## src/rtl/match_bind_stream.sv

```systemverilog
// Streaming match/bind engine: a DEPTH-entry word FIFO feeding a registered
// result stage that binds words into an accumulator or XORs them against it.
module match_bind_stream #(
    parameter int W         = 8,
    parameter int DEPTH     = 4,
    parameter int MATCH_BIT = 0
) (
    input  logic         clk,
    input  logic         rst,
    input  logic         clr,
    input  logic         in_valid,
    output logic         in_ready,
    input  logic [W-1:0] in_data,
    output logic         out_valid,
    input  logic         out_ready,
    output logic [W-1:0] out_data,
    output logic [1:0]   out_tag,
    output logic [15:0]  out_count
);

    localparam int PW = $clog2(DEPTH);
    localparam int CW = $clog2(DEPTH + 1);

    logic [W-1:0]  mem [DEPTH];
    logic [PW-1:0] wr_ptr;
    logic [PW-1:0] rd_ptr;
    logic [CW-1:0] count;
    logic [W-1:0]  acc;
    logic [W-1:0]  head;
    logic          push;
    logic          pop;

    // in_ready looks at registered occupancy only, so a full FIFO never
    // admits a push even when the head is leaving in the same cycle.
    assign in_ready = (count < CW'(DEPTH));
    assign push     = in_valid && in_ready;
    assign pop      = (count != '0) && (!out_valid || out_ready);
    assign head     = mem[rd_ptr];

    always_ff @(posedge clk) begin
        if (push && !clr) begin
            mem[wr_ptr] <= in_data;
        end
    end

    always_ff @(posedge clk or negedge rst) begin
        if (!rst) begin
            wr_ptr    <= '0;
            rd_ptr    <= '0;
            count     <= '0;
            acc       <= '0;
            out_valid <= 1'b0;
            out_data  <= '0;
            out_tag   <= 2'b00;
            out_count <= '0;
        end else if (clr) begin
            wr_ptr    <= '0;
            rd_ptr    <= '0;
            count     <= '0;
            acc       <= '0;
            out_valid <= 1'b0;
            out_count <= '0;
        end else begin
            if (push) begin
                wr_ptr <= wr_ptr + PW'(1);
            end
            if (pop) begin
                rd_ptr <= rd_ptr + PW'(1);
            end

            case ({push, pop})
                2'b10:   count <= count + CW'(1);
                2'b01:   count <= count - CW'(1);
                default: count <= count;
            endcase

            // The result register only loads on a pop, so it holds steady
            // under backpressure.
            if (pop) begin
                out_valid <= 1'b1;
                if (head[MATCH_BIT]) begin
                    out_data <= acc ^ head;
                    out_tag  <= 2'b10;
                end else begin
                    acc      <= head;
                    out_data <= head;
                    out_tag  <= 2'b01;
                end
            end else if (out_ready) begin
                out_valid <= 1'b0;
            end

            if (out_valid && out_ready) begin
                out_count <= out_count + 16'd1;
            end
        end
    end

endmodule
```

## config.mk

```make
export PLATFORM = asap7
export DESIGN_NAME = match_bind_stream
export DESIGN_NICKNAME = d
export VERILOG_FILES = /design/src/rtl/match_bind_stream.sv
export SDC_FILE = /design/constraint.sdc
export NUM_CORES = 1
export LEC_CHECK = 0
export ABC_CLOCK_PERIOD_IN_PS = 428
export BUFFER_PORTS_ARGS = -buffer_cell BUFx2_ASAP7_75t_R
export CAP_MARGIN = 25
export CELL_PAD_IN_SITES_DETAIL_PLACEMENT = 1
export CELL_PAD_IN_SITES_GLOBAL_PLACEMENT = 2
export CORE_MARGIN = 1.5
export CORE_UTILIZATION = 40
export CORNER = BC
export CTS_CLUSTER_DIAMETER = 15
export DETAILED_ROUTE_END_ITERATION = 10
export PLACE_DENSITY = 0.81
export SLEW_MARGIN = 0
export SYNTH_ARGS = -nofsm -noshare
export SYNTH_HDL_FRONTEND = slang
export SYNTH_SLANG_ARGS = --single-unit
```

## constraint.sdc

```tcl
# times in ps, capacitances in fF
create_clock -name clk -period 428 [get_ports clk]
set_input_delay 64.2 -clock clk [delete_from_list [all_inputs] [get_ports clk]]
set_output_delay 64.2 -clock clk [all_outputs]
set_load 2 [all_outputs]
```

==> results.sh <==
export IMPL_status="finished, final reports clean"
export IMPL_dieWidth_um=14.4
export IMPL_path_cells="BUFx3 > OA211x2 > NOR2x1 > AO21x1 > OAI22x1"
export IMPL_cap_violations=0
export IMPL_synth_adder_area_share=0.00392
export IMPL_port_buffers=40
export IMPL_yosysWarnings=1
export IMPL_synth_xor_area_share=0.0496
export IMPL_clock_sinks=72
export IMPL_layout_commonest_cell="NAND2x1"
export IMPL_route_detailed_drc=0
export IMPL_path_delay_family="compound AO/OA/AOI/OAI gates"
export IMPL_hpwl_um=674
export IMPL_cp_arrival_ps=291
export IMPL_max_slew_margin_rel=0.547
export IMPL_cpPeakStageDelay_ps=90
export IMPL_clkLatencyLatePin_ps=46
export IMPL_post_cts_setup_buffer_count=0
export IMPL_setup_viol=0
export IMPL_fin_crit_ps=259
export IMPL_cts_max_level=3
export IMPL_synthTopCellsByArea="DFFASRHQNx1 29%, DFFHQNx1 18%, NAND2x1 10%, OA21x2 8.6%, INVx1 4.7%"
export IMPL_rows=41
export IMPL_cts_buffer_depth=2
export IMPL_clockRootBuffer="BUFx4"
export IMPL_syn_to_final_growth_pct=13.7
export IMPL_routed_wl_um=917
export IMPL_pin_count=41
export IMPL_peakVddDrop_mv=4.75
export IMPL_yosysTopAreaCell="DFFASRHQNx1"
export IMPL_endpoint_kind="flop"
export IMPL_ff2ff_path_depth=5
export IMPL_grt_pass1_wl_mm=1.51
export IMPL_drt_iter0_markers=66
export IMPL_ys_ff_latch=72
export IMPL_syn_area_um2=52.0
export IMPL_syn_inst=378
export IMPL_synth_simple_gate_area_share=0.222
export IMPL_whs_ps=33.4
export IMPL_final_hold_viol_count=0
export IMPL_gp_congestion=0.510
export IMPL_num_vias=3297
export IMPL_critPathBufInv=1
export IMPL_avgSynthCellArea_um2=0.138
export IMPL_finalMaxSlewViolations=0
export IMPL_cts_made_buffers=9
export IMPL_cp_start_kind="flop"
export IMPL_cp_slowest_cell="DFFASRHQNx1"
export IMPL_min_period_over_period=0.606
export IMPL_crit_fanout=18
export IMPL_leakagePower_nw=30.7
export IMPL_die_h_um=14.4
export IMPL_clock_skew_final_ps=3.14
export IMPL_synth_comb_area_leader="simple AND/OR/NAND/NOR gates"
export IMPL_synth_compound_area_frac=0.175
export IMPL_dieArea_um2=208
export IMPL_post_drt_wl_per_cell_um=1.71
export IMPL_synth_top_cell_area_share=0.291
export IMPL_reg2reg_from="rd_ptr[0]"
export IMPL_power_density_mw_per_mm2=19600
export IMPL_final_cell_mix="60 x NAND2x1, 56 x INVx1, 44 x OA21x2, 43 x BUFx2"
export IMPL_start_util=0.415
export IMPL_post_place_ws_ps=149
export IMPL_required_ps=460
export IMPL_path_class="flop to flop"
export IMPL_hold_buffers=0
export IMPL_final_nets=463
export IMPL_worst_slew_pin_slew_ps=145
export IMPL_timing_fmax_mhz=3860
export IMPL_reg2reg_slack_ps=169
export IMPL_r2r_end="acc[1]"
export IMPL_grt_pass1_vias=3161
export IMPL_grt_max_degree=41
export IMPL_ant_nets=0
export IMPL_drive_above_1_share=0.335
export IMPL_hold_path_class="input port to async pin"
export IMPL_grt_overflow=0
export IMPL_yosysSeqAreaShare=0.471
export IMPL_antenna_cells=0
export IMPL_clkTransAtPathRegs_ps=17
export IMPL_finalWorstSetupSlack_ps=169
export IMPL_grt_use_total=0.0552
export IMPL_fin_setup_tns_ps=0
export IMPL_synth_distinct_cells=30
export IMPL_rsz0062_at_grt="false"
export IMPL_first_pass_iters=4
export IMPL_core_um2=126
export IMPL_via_per_inst=6.15
export IMPL_cts_resized_gates=0
export IMPL_cts_tree="built"
## per-layer routing
metal / track usage / up-vias / routed length (um)
M1: - / 1311 / -
M2: 0.128 / 1831 / 406
M3: 0.104 / 118 / 425
M4: 0.0187 / 37 / 55
M5: 0.0202 / 0 / 29
M6: 0 / 0 / 0
M7: 0 / - / 0
## cell type report
cell class                 count  area, um^2
clock buffer                  14        1.43
fill                         863        66.4
tie                           40        1.75
tap                           82        2.39
timing repair buffer          41        3.00
clock inverter                 2       0.160
multi-input combinational    229        23.5
inverter                      56        2.45
sequential                    72        24.5
## cell usage after synthesis
master	count
OA21x2	44
AO21x1	10
DFFHQNx1	32
NAND2x1	60
BUFx3	8
FAx1	1
AND3x1	12
OR4x2	3
OA211x2	17
OR3x1	9
XNOR2x2	14
XOR2x2	1
OAI22x1	7
OR2x2	4
AND4x1	1
OR5x1	2
BUFx2	12
NOR2x1	22
TIEHIx1	1
OAI21x1	4
AOI211x1	1
OR4x1	3
DFFASRHQNx1	40
NAND2x2	1
OR3x4	1
AO32x1	1
INVx1	56
NOR2x2	1
XNOR2x1	1
AND2x2	9
## stage by stage
step	utilization	cells	power, mW	cell area, um^2
3_5_place_dp	0.459	520	1.01	57.6
3_3_place_gp	0.459	520	1.00	57.6
5_1_grt	0.471	536	1.21	59.2
4_1_cts	0.471	536	1.17	59.2
6_report	0.471	536	1.16	59.2
2_1_floorplan	-	417	0.953	53.7
## power breakdown
part / switching [mW] / internal [mW]
Combinational: 0.238 / 0.290
Clock: 0.0890 / 0.0777
Sequential: 0.0907 / 0.377
Total: 0.417 / 0.745
## sequential cells by signal (all words and copies together), names as in the netlist
register / cells
out_valid: 1
count: 3
out_data: 8
acc: 7
wr_ptr: 2
mem: 32
out_count: 16
out_tag: 1
rd_ptr: 2
## worst max-delay path by stage
stage,startpoint,end,slack (ps),depth (start not counted)
finish,rd_ptr[0],acc[1],169,5
global route,rd_ptr[0],acc[6],161,5
CTS,rd_ptr[0],acc[1],167,5
detailed placement,clr,mem[2][2],149,6
global placement,clr,mem[2][7],154,6
floorplan,count[2],count[2],204,9
## logic make-up (layout without fill, tap and decap cells)
group / after synthesis / in the layout
xor gates and xnor gates: 16 / 16
AOI/OAI and AO/OA: 84 / 84
DFF: 72 / 72
buffers and inverters: 76 / 113
adders and majority gates: 1 / 1
other: 1 / 40
and+or+nand+nor: 128 / 128
## worst register-to-register path, stage by stage, from the launching register on
cell and delay, ps:
DFFASRHQNx1 90, BUFx3 41, OA211x2 36, NOR2x1 18, AO21x1 41, OAI22x1 19
Power figures use the tool's default switching activity.
